File: config.mk
export PLATFORM = asap7
export DESIGN_NAME = mrv1_icache
export DESIGN_NICKNAME = d
export VERILOG_FILES = /design/src/rtl/mrv1_icache.sv
export SDC_FILE = /design/constraint.sdc
export NUM_CORES = 2
export LEC_CHECK = 0
export ABC_AREA = 1
export BUFFER_PORTS_ARGS = -buffer_cell BUFx2_ASAP7_75t_R
export CAP_MARGIN = 20
export CORE_MARGIN = 1.2
export CORE_UTILIZATION = 40
export CORNER = TC
export DETAILED_ROUTE_END_ITERATION = 12
export SYNTH_ARGS = -nofsm -noshare
export SYNTH_HDL_FRONTEND = slang
export SYNTH_SLANG_ARGS = --single-unit
export TNS_END_PERCENT = 20
File: constraint.sdc
# times in ps, capacitances in fF
create_clock -name clk_i -period 1220 [get_ports clk_i]
set_input_delay 0 -clock clk_i [delete_from_list [all_inputs] [get_ports clk_i]]
set_output_delay 0 -clock clk_i [all_outputs]
set_load 2 [all_outputs]
File: src/rtl/mrv1_icache.sv
// mrv1_icache: direct-mapped, read-only instruction cache answering ifetch
// requests. Hits answer one cycle after accept; misses refill a whole line
// word by word from a backing memory, then answer from the captured word.
module mrv1_icache #(
  parameter int NUM_LINES_P  = 16,
  parameter int LINE_WORDS_P = 4
) (
  input  logic        clk_i,
  input  logic        rst_i,
  input  logic        imem_req_vld_i,
  output logic        imem_req_rdy_o,
  input  logic [31:0] imem_req_addr_i,
  output logic        imem_resp_vld_o,
  output logic [31:0] imem_resp_data_o,
  output logic        mem_req_vld_o,
  input  logic        mem_req_rdy_i,
  output logic [31:0] mem_req_addr_o,
  input  logic        mem_resp_vld_i,
  input  logic [31:0] mem_resp_data_i,
  input  logic        flush_i
);
  localparam int idx_width_lp = $clog2(NUM_LINES_P);
  localparam int off_width_lp = $clog2(LINE_WORDS_P);
  localparam int tag_width_lp = 30 - idx_width_lp - off_width_lp;
  localparam logic [off_width_lp:0] line_cnt_lp = (off_width_lp+1)'(LINE_WORDS_P);
  localparam logic [off_width_lp:0] last_cnt_lp = (off_width_lp+1)'(LINE_WORDS_P - 1);

  typedef enum logic [1:0] {IDLE, REFILL, RESP} state_e;
  state_e state, state_next;

  logic [NUM_LINES_P-1:0]  valid;
  logic [tag_width_lp-1:0] tags [NUM_LINES_P];
  logic [31:0]             data_ram [NUM_LINES_P*LINE_WORDS_P];

  logic [31:2]             req_q;
  logic [off_width_lp:0]   req_cnt;
  logic [off_width_lp:0]   resp_cnt;
  logic                    flush_seen;
  logic [31:0]             cap_word;
  logic                    hit_vld_p1;
  logic [31:0]             ram_q_p1;

  logic [off_width_lp-1:0] in_off, q_off;
  logic [idx_width_lp-1:0] in_idx, q_idx;
  logic [tag_width_lp-1:0] in_tag, q_tag;
  logic                    accept, hit, mem_fire, fill, last_fill, capture;
  logic                    unused_addr_bits;

  assign in_off = imem_req_addr_i[2 +: off_width_lp];
  assign in_idx = imem_req_addr_i[2+off_width_lp +: idx_width_lp];
  assign in_tag = imem_req_addr_i[31 -: tag_width_lp];
  assign q_off  = req_q[2 +: off_width_lp];
  assign q_idx  = req_q[2+off_width_lp +: idx_width_lp];
  assign q_tag  = req_q[31 -: tag_width_lp];
  assign unused_addr_bits = ^imem_req_addr_i[1:0];

  assign hit       = valid[in_idx] && (tags[in_idx] == in_tag);
  assign accept    = imem_req_vld_i && imem_req_rdy_o;
  assign mem_fire  = mem_req_vld_o && mem_req_rdy_i;
  assign fill      = (state == REFILL) && mem_resp_vld_i;
  assign last_fill = fill && (resp_cnt == last_cnt_lp);
  assign capture   = fill && (resp_cnt[off_width_lp-1:0] == q_off);

  // State register
  always_ff @(posedge clk_i or posedge rst_i) begin
    if (rst_i) state <= IDLE;
    else       state <= state_next;
  end

  // Next-state: a miss starts a refill, the last refill word leads to the answer
  always_comb begin
    state_next = state;
    case (state)
      IDLE:    if (accept && !hit) state_next = REFILL;
      REFILL:  if (last_fill) state_next = RESP;
      RESP:    state_next = IDLE;
      default: state_next = IDLE;
    endcase
  end

  // Outputs: handshake, refill address stream and response mux
  always_comb begin
    imem_req_rdy_o   = 1'b0;
    mem_req_vld_o    = 1'b0;
    mem_req_addr_o   = 32'd0;
    imem_resp_vld_o  = hit_vld_p1;
    imem_resp_data_o = hit_vld_p1 ? ram_q_p1 : 32'd0;
    case (state)
      IDLE: imem_req_rdy_o = !flush_i && !rst_i;
      REFILL: begin
        if (req_cnt != line_cnt_lp) begin
          mem_req_vld_o  = 1'b1;
          mem_req_addr_o = {req_q[31:2+off_width_lp], req_cnt[off_width_lp-1:0], 2'b00};
        end
      end
      RESP: begin
        imem_resp_vld_o  = 1'b1;
        imem_resp_data_o = cap_word;
      end
      default: ;
    endcase
  end

  // Miss bookkeeping: latched request, issue/return counters, flush tracking
  always_ff @(posedge clk_i or posedge rst_i) begin
    if (rst_i) begin
      req_q      <= '0;
      req_cnt    <= '0;
      resp_cnt   <= '0;
      flush_seen <= 1'b0;
      hit_vld_p1 <= 1'b0;
    end else begin
      hit_vld_p1 <= accept && hit;
      if (accept && !hit) begin
        req_q      <= imem_req_addr_i[31:2];
        req_cnt    <= '0;
        resp_cnt   <= '0;
        flush_seen <= 1'b0;
      end else if (state == REFILL) begin
        if (mem_fire) req_cnt <= req_cnt + 1'b1;
        if (fill)     resp_cnt <= resp_cnt + 1'b1;
        if (flush_i)  flush_seen <= 1'b1;
      end
    end
  end

  // Valid bits: flush wins over a completing fill
  always_ff @(posedge clk_i or posedge rst_i) begin
    if (rst_i)                           valid <= '0;
    else if (flush_i)                    valid <= '0;
    else if (last_fill && !flush_seen)   valid[q_idx] <= 1'b1;
  end

  // Tag write on refill completion and capture of the requested word
  always_ff @(posedge clk_i) begin
    if (last_fill) tags[q_idx] <= q_tag;
    if (capture)   cap_word <= mem_resp_data_i;
  end

  // p0 -> p1: synchronous-read data array, written by refill words
  always_ff @(posedge clk_i) begin
    if (fill) data_ram[{q_idx, resp_cnt[off_width_lp-1:0]}] <= mem_resp_data_i;
    ram_q_p1 <= data_ram[{in_idx, in_off}];
  end
endmodule

======== Word level (Yosys, flattened, before mapping) ========
Memory sizes are Yosys's and may differ from the RTL's. A register that Yosys moved wholly into a read port is not among the register bits.
Cells that the tools add are included.
storage, ports and cells
  logic and storage cells ................. 79
  output and inout port bits .............. 67
  bits in writable memories ............... 2432
  register bits ........................... 88
  memories ................................ 2
memories
  memory    depth  bits a word  rd ports  clocked after memory_dff  write ports  line  text
  data_ram  64     32           1         1                         1            33    logic [31:0] data_ram [NUM_LINES_P*LINE_WORDS_P];
  tags      16     24           1         0                         1            32    logic [tag_width_lp-1:0] tags [NUM_LINES_P];
cells by class
  bitwise operators ....................... 1
  $add $sub $neg .......................... 2
  reductions and logical operators ........ 25
  mux-type cells .......................... 30
  magnitude comparators ................... 3
  equal/unequal tests ..................... 8
operators with widths
  cell                                                  number
  2-to-1 mux 32 bit                                     4
  2-to-1 mux 16 bit                                     2
  == test 24 bit                                        1
  2-to-1 mux 3 bit                                      6
  bitwise OR 16 bit                                     1
  2-to-1 mux 1 bit                                      13
  logical AND 1 bit                                     11
  < comparator 4 x 5 -> 1 bit (second input constant)   2
  nonzero test 2 bit                                    5
  AND reduction 2 bit                                   4
  adder 3 x 1 -> 3 bit (second input constant)          2
  binary-select mux 1 bit (select 4 bit)                1
  demux 1 bit (select 4 bit)                            1
  >= comparator 4 x 1 -> 1 bit (second input constant)  1
  logical NOT 1 bit                                     4
  2-to-1 mux 2 bit                                      2
  inequality test 2 bit (second input constant)         2
  one-hot mux 2 bit (2 select lines)                    1
  == test 3 x 2 -> 1 bit (second input constant)        1
  inequality test 3 bit (second input constant)         1
  == test 2 x 1 -> 1 bit (second input constant)        1
  == test 2 bit                                         1
  == test 2 bit (second input constant)                 1
  logical NOT 2 bit                                     1

======== Depth between registers and ports, before layout ========
  depth after elaboration ................. 7
  mapped depth ............................ 19
  mapped depth without buffers ............ 15

======== Least setup slack after synthesis ========
OpenSTA, ideal clock, no wires.
  path type ............................... input-to-reg
  from .................................... input rst_i
  to ...................................... register req_q[7] in the netlist's numbering
  setup slack ............................. 796.4 ps
  path buffers ............................ 1
  cell stages on the path ................. 8
  setup time .............................. 22.7 ps
  arrival time ............................ 400.9 ps
  cells stage by stage .................... INVx1 AND4x1 AND2x2 INVx1 AOI21x1 BUFx6f NAND2x1 NAND2x1
between the ends
  word-level cells in the longest chain between the ends .. 5
ends and longest elaborated chain
  element                      line  text
  start, declared              9     input logic rst_i,
  logical NOT 1 bit (no line)  -
  logical AND 1 bit            89    IDLE: imem_req_rdy_o = !flush_i && !rst_i;
  2-to-1 mux 1 bit             88    case (state)
  net imem_req_rdy_o           11    output logic imem_req_rdy_o,
  logical AND 1 bit            58    assign accept = imem_req_vld_i && imem_req_rdy_o;
  logical AND 1 bit            114   if (accept && !hit) begin
  end signal, assigned         115   req_q <= imem_req_addr_i[31:2];
  end, declared                35    logic [31:2] req_q;
The timed path passes the listed nets, and every way through them passes these cells.
A chain may end at the register's enable or synchronous reset.

======== Final worst setup path ========
  from .................................... input imem_req_addr_i[4]
  to ...................................... register req_q[11] in the netlist's numbering
between the ends
  word-level cells in the longest chain between the ends .. 5
  elaborated cells on any way between the ends .. 7
  those cells by class .................... eq/ne: 1; mux: 2; reduce/logical: 3; memory: 1
ends and longest elaborated chain
  element                                                                                line  text
  start, declared                                                                        12    input logic [31:0] imem_req_addr_i,
  memory (16 x 24 bit) / binary-select mux 1 bit (select 4 bit) (equally long branches)  -
  == test 24 bit / 2-to-1 mux 1 bit (equally long branches)                              57    assign hit = valid[in_idx] && (tags[in_idx] == in_tag);
  logical AND 1 bit (*)                                                                  57
  logical NOT 1 bit (*)                                                                  114
  logical AND 1 bit (*)                                                                  114
Every way passes the cells marked *; elsewhere a longest branch is shown, timed or not. The select of a mux whose other input is x is not followed.

==> impl_table.tex <==
\begin{tabular}{lr}
\hline
Metric & Value \\
\hline
\multicolumn{2}{l}{\textbf{Global routing}} \\
\quad Global route overflow & 0 \\
\quad Pin count of the biggest net entering global routing & 123 \\
\quad Combined global-route utilization of all metal layers & 11.3\% \\
\quad Vias in the first global route & 103000 \\
\quad First-pass GRT wire length & 65100 µm \\
\multicolumn{2}{l}{\textbf{Timing}} \\
\quad Post-Route Skew & 13.9 ps \\
\quad Setup ws final & 529 ps \\
\quad Actual transition at the worst max-transition pin & 330 ps \\
\quad Max transition margin & -3.25\% \\
\quad Number of endpoints with negative hold slack in the final report & 0 \\
\quad Crit path time final & 691 ps \\
\quad Setup violators final & 0 \\
\quad Max Clk Rate & 1450 MHz \\
\quad Number of pins with negative max-slew slack in the final report & 36 \\
\quad Unrepaired setup endpoints after global routing & false \\
\quad Post-route fraction of the period consumed by the critical path & 56.6\% \\
\quad Sum of negative setup slack & 0 ps \\
\multicolumn{2}{l}{\textbf{Setup path}} \\
\quad Endpoint required time on the critical path & 1320 ps \\
\quad Minimum setup slack among reg-to-reg paths & 585 ps \\
\quad Crit. End Element & register \\
\quad Arrival time of the worst setup path & 791 ps \\
\quad Setup crit end & req\_q[11] \\
\quad Maximum fanout along the worst path & 59 \\
\quad Startpoint type of the worst setup path & primary input \\
\quad Number of cells traversed by the worst register-to-register path & 7 \\
\quad Reg2Reg Launch Point & req\_q[4] \\
\quad Critical Setup Path Class & primary input to register \\
\quad End of the worst register-to-register path & data\_ram[22][6] \\
\quad Critical Path Source & imem\_req\_addr\_i[4] \\
\multicolumn{2}{l}{\textbf{Clock network}} \\
\quad CTS HTree Levels & 4 \\
\quad Number of sinks handled by clock tree synthesis & 2552 \\
\quad CTS Buffer Depth & 4 \\
\quad Latest clock arrival within the worst-skew pair & 128 ps \\
\quad TritonCTS clock tree & done \\
\quad Post-CTS Repair Setup Buffers & 0 \\
\quad Buffer type at the clock tree root & BUFx16f\_ASAP7\_75t\_R \\
\quad Clock slew at the register clock pins of the worst setup and hold paths & 19 ps \\
\quad TritonCTS Buffers & 149 \\
\multicolumn{2}{l}{\textbf{Die}} \\
\quad Die outline area & 4650 µm² \\
\quad Std cell rows & 243 \\
\quad Chip height & 68.2 µm \\
\quad Overall die width & 68.2 µm \\
\quad I/O pin count & 137 \\
\quad Placeable core region & 4310 µm² \\
\quad Effective utilization at floorplan & 40.1\% \\
\multicolumn{2}{l}{\textbf{Synth}} \\
\quad Most frequently used cell type in the post-synthesis netlist & AO21x1\_ASAP7\_75t\_R \\
\quad Library cells used by synthesis & 39 \\
\quad Warning count from the yosys run & 1 \\
\quad Most frequent cells after synthesis & AO21x1\_ASAP7\_75t\_R (4119), DFFHQNx1\_ASAP7\_75t\_R (2496), NOR2x1\_ASAP7\_75t\_R (1849) \\
\quad Share of Yosys cell area claimed by the top area cell type & 42.1\% \\
\quad Netlist area before placement & 1730 µm² \\
\quad Yosys reg bits & 2552 \\
\quad Synthesized netlist cell count & 13700 \\
\quad Mean post-synth cell area & 0.127 µm² \\
\quad Synth Flop Type & DFFHQNx1\_ASAP7\_75t\_R \\
\quad Proportion of register bits with asynchronous set or reset after synthesis & 2.19\% \\
\quad Top cells by area, synth & DFFHQNx1\_ASAP7\_75t\_R (42\%), AO21x1\_ASAP7\_75t\_R (21\%), NOR2x1\_ASAP7\_75t\_R (9.3\%), NAND2x1\_ASAP7\_75t\_R (6.5\%), OA21x2\_ASAP7\_75t\_R (5.7\%) \\
\quad Area leader, netlist & DFFHQNx1\_ASAP7\_75t\_R \\
\quad Register area share after synthesis & 43.3\% \\
\multicolumn{2}{l}{\textbf{Cells and area}} \\
\quad Synthesis-to-layout area growth & 4.23\% \\
\quad Share of post-route cells with drive strength above 1 & 17.1\% \\
\quad Number of diodes added for antenna fixing & 0 \\
\quad Fin nets & 13500 \\
\quad Final core occ & 41.8\% \\
\quad Count of non-filler cells in the finished layout & 14200 \\
\multicolumn{2}{l}{\textbf{Placement}} \\
\quad Count of input and output buffers & 132 \\
\quad Sum of net half-perimeters after detailed placement & 25300 µm \\
\quad Placer congestion estimate & 0.572 \\
\quad Instance count after placement with tap cells included & 13500 \\
\quad Dpl ws & 518 ps \\
\multicolumn{2}{l}{\textbf{Route}} \\
\quad Number of search-and-repair iterations in the first detailed-routing pass & 6 \\
\quad Iter 0 DRT Violations & 2268 \\
\quad Routed vias & 121000 \\
\quad Average vias per placed instance & 8.48 \\
\quad Antenna-violating nets left & 0 \\
\quad Routed wire length & 45800 µm \\
\quad Routed len/inst & 3.22 µm \\
\quad DRC errors left & 0 \\
\multicolumn{2}{l}{\textbf{Power and ir drop}} \\
\quad Power Total & 9.91 mW \\
\quad Leakage power & 1580 nW \\
\quad Maximum resistive drop on vdd & 0.00196 V \\
\quad Power density of the placed cells & 5490 nW/µm² \\
\multicolumn{2}{l}{\textbf{Min path}} \\
\quad HP Class & primary input to register \\
\multicolumn{2}{l}{\textbf{Outcome}} \\
\quad Violations in the final reports & max-slew violations \\
\quad Run status & finished with violations \\
\multicolumn{2}{l}{\textbf{Run}} \\
\quad Max-cap violations & 0 \\
\hline
\end{tabular}
==> state kept, by name, summed over array words and instances (netlist names) <==
| register | count |
|---|---|
| valid | 16 |
| req_q | 30 |
| resp_cnt | 3 |
| cap_word | 32 |
| data_ram | 2048 |
| tags | 384 |
| hit_vld_p1 | 1 |
| req_cnt | 3 |
| state | 2 |
| ram_q_p1 | 32 |
| flush_seen | 1 |
==> report_power, final <==
group	internal, mW	switching (mW)
logic	1.58	1.12
registers	4.26	0.656
clock network	1.37	0.913
==> layout by cell type (no fill, tap or decap), types with 28 or more instances in the layout <==
| cell type | Yosys | final |
|---|---|---|
| AND2x2_ASAP7_75t_R | 199 | 199 |
| AND3x1_ASAP7_75t_R | 72 | 72 |
| AO21x1_ASAP7_75t_R | 4119 | 4118 |
| AOI21x1_ASAP7_75t_R | 398 | 398 |
| BUFx10_ASAP7_75t_R | 0 | 30 |
| BUFx2_ASAP7_75t_R | 1234 | 609 |
| BUFx24_ASAP7_75t_R | 0 | 139 |
| BUFx3_ASAP7_75t_R | 43 | 187 |
| BUFx4f_ASAP7_75t_R | 20 | 28 |
| BUFx6f_ASAP7_75t_R | 20 | 51 |
| DFFASRHQNx1_ASAP7_75t_R | 56 | 56 |
| DFFHQNx1_ASAP7_75t_R | 2496 | 2496 |
| INVx1_ASAP7_75t_R | 398 | 393 |
| NAND2x1_ASAP7_75t_R | 1280 | 1280 |
| NOR2x1_ASAP7_75t_R | 1849 | 1849 |
| OA21x2_ASAP7_75t_R | 961 | 961 |
| OAI21x1_ASAP7_75t_R | 309 | 309 |
| OR3x1_ASAP7_75t_R | 60 | 60 |
| TIEHIx1_ASAP7_75t_R | 1 | 56 |
==> routing by layer <==
metal	wire length, µm	part of all wire, %	track usage [%]	vias to the layer above
M1	-	-	-	45000
M2	19300	42	28.9	69100
M3	21500	47	22.8	6155
M4	4400	9.6	2.27	427
M5	575	1.3	1.06	6
M6	0	0	0	4
M7	0	0	0	-
==> area by class of cell <==
cell class | count | area [µm²]
clock buffer | 234 | 75.3
clock inverter | 26 | 3.27
fill | 21300 | 2510
inverter | 401 | 18.1
multi-input combinational | 9393 | 864
sequential | 2552 | 749
tap | 731 | 21.3
tie | 58 | 2.54
timing repair buffer | 836 | 70.0
==> per-stage QoR <==
stage | instance area [µm²] | hold slack (ps)
finish | 1800 | 23.8
global route | 1800 | 14.0
CTS | 1800 | 0.378
detailed placement | 1690 | 30.2
global placement | 1690 | 31.1
floorplan | 1730 | 5.99
==> repair_timing <==
| item | 4_1_cts | 5_1_grt |
|---|---|---|
| hold endpoints to repair | 2154 | 0 |
| setup endpoints to repair | 0 | 0 |
| hold buffers | 455 | 0 |
==> critical path, stage by stage <==
cell and delay, ps:
BUFx2_ASAP7_75t_R 13, BUFx2_ASAP7_75t_R 17, BUFx8_ASAP7_75t_R 34, INVx13_ASAP7_75t_R 20
BUFx24_ASAP7_75t_R 56, BUFx6f_ASAP7_75t_R 73, NAND2x1_ASAP7_75t_R 42, AOI21x1_ASAP7_75t_R 16
OAI21x1_ASAP7_75t_R 22, NOR2x1_ASAP7_75t_R 26, NOR3x1_ASAP7_75t_R 32, NOR2x1_ASAP7_75t_R 18
NAND2x1_ASAP7_75t_R 19, NOR2x1_ASAP7_75t_R 14, NAND2x1_ASAP7_75t_R 14, NOR2x1_ASAP7_75t_R 13
AOI21x1_ASAP7_75t_R 51, BUFx3_ASAP7_75t_R 82, NAND2x1_ASAP7_75t_R 18, BUFx2_ASAP7_75t_R 26
NAND2x1_ASAP7_75t_R 10, BUFx2_ASAP7_75t_R 19
==> worst min path at each step <==
| stage | depth (start not counted) | endpoint | from | slack [ps] |
|---|---|---|---|---|
| after floorplan | 2 | req_q[8] | imem_req_addr_i[8] | 6 |
| after global placement | 3 | req_q[12] | imem_req_addr_i[12] | 31 |
| after detailed placement | 3 | req_q[12] | imem_req_addr_i[12] | 30 |
| after CTS | 7 | data_ram[36][11] | mem_resp_data_i[11] | 0.4 |
| after global routing | 7 | data_ram[1][11] | mem_resp_data_i[11] | 14 |
| final | 7 | data_ram[6][11] | mem_resp_data_i[11] | 24 |
==> cell families after synthesis <==
kind of cell              share of synthesized area [%]
AOI/OAI and AO/OA                                  32.0
xor gates and xnor gates                         0.0649
buffers and inverters                              6.78
DFF                                                43.3
other                                           0.00506
and+or+nand+nor                                    17.9
Power figures use the tool's default switching activity.
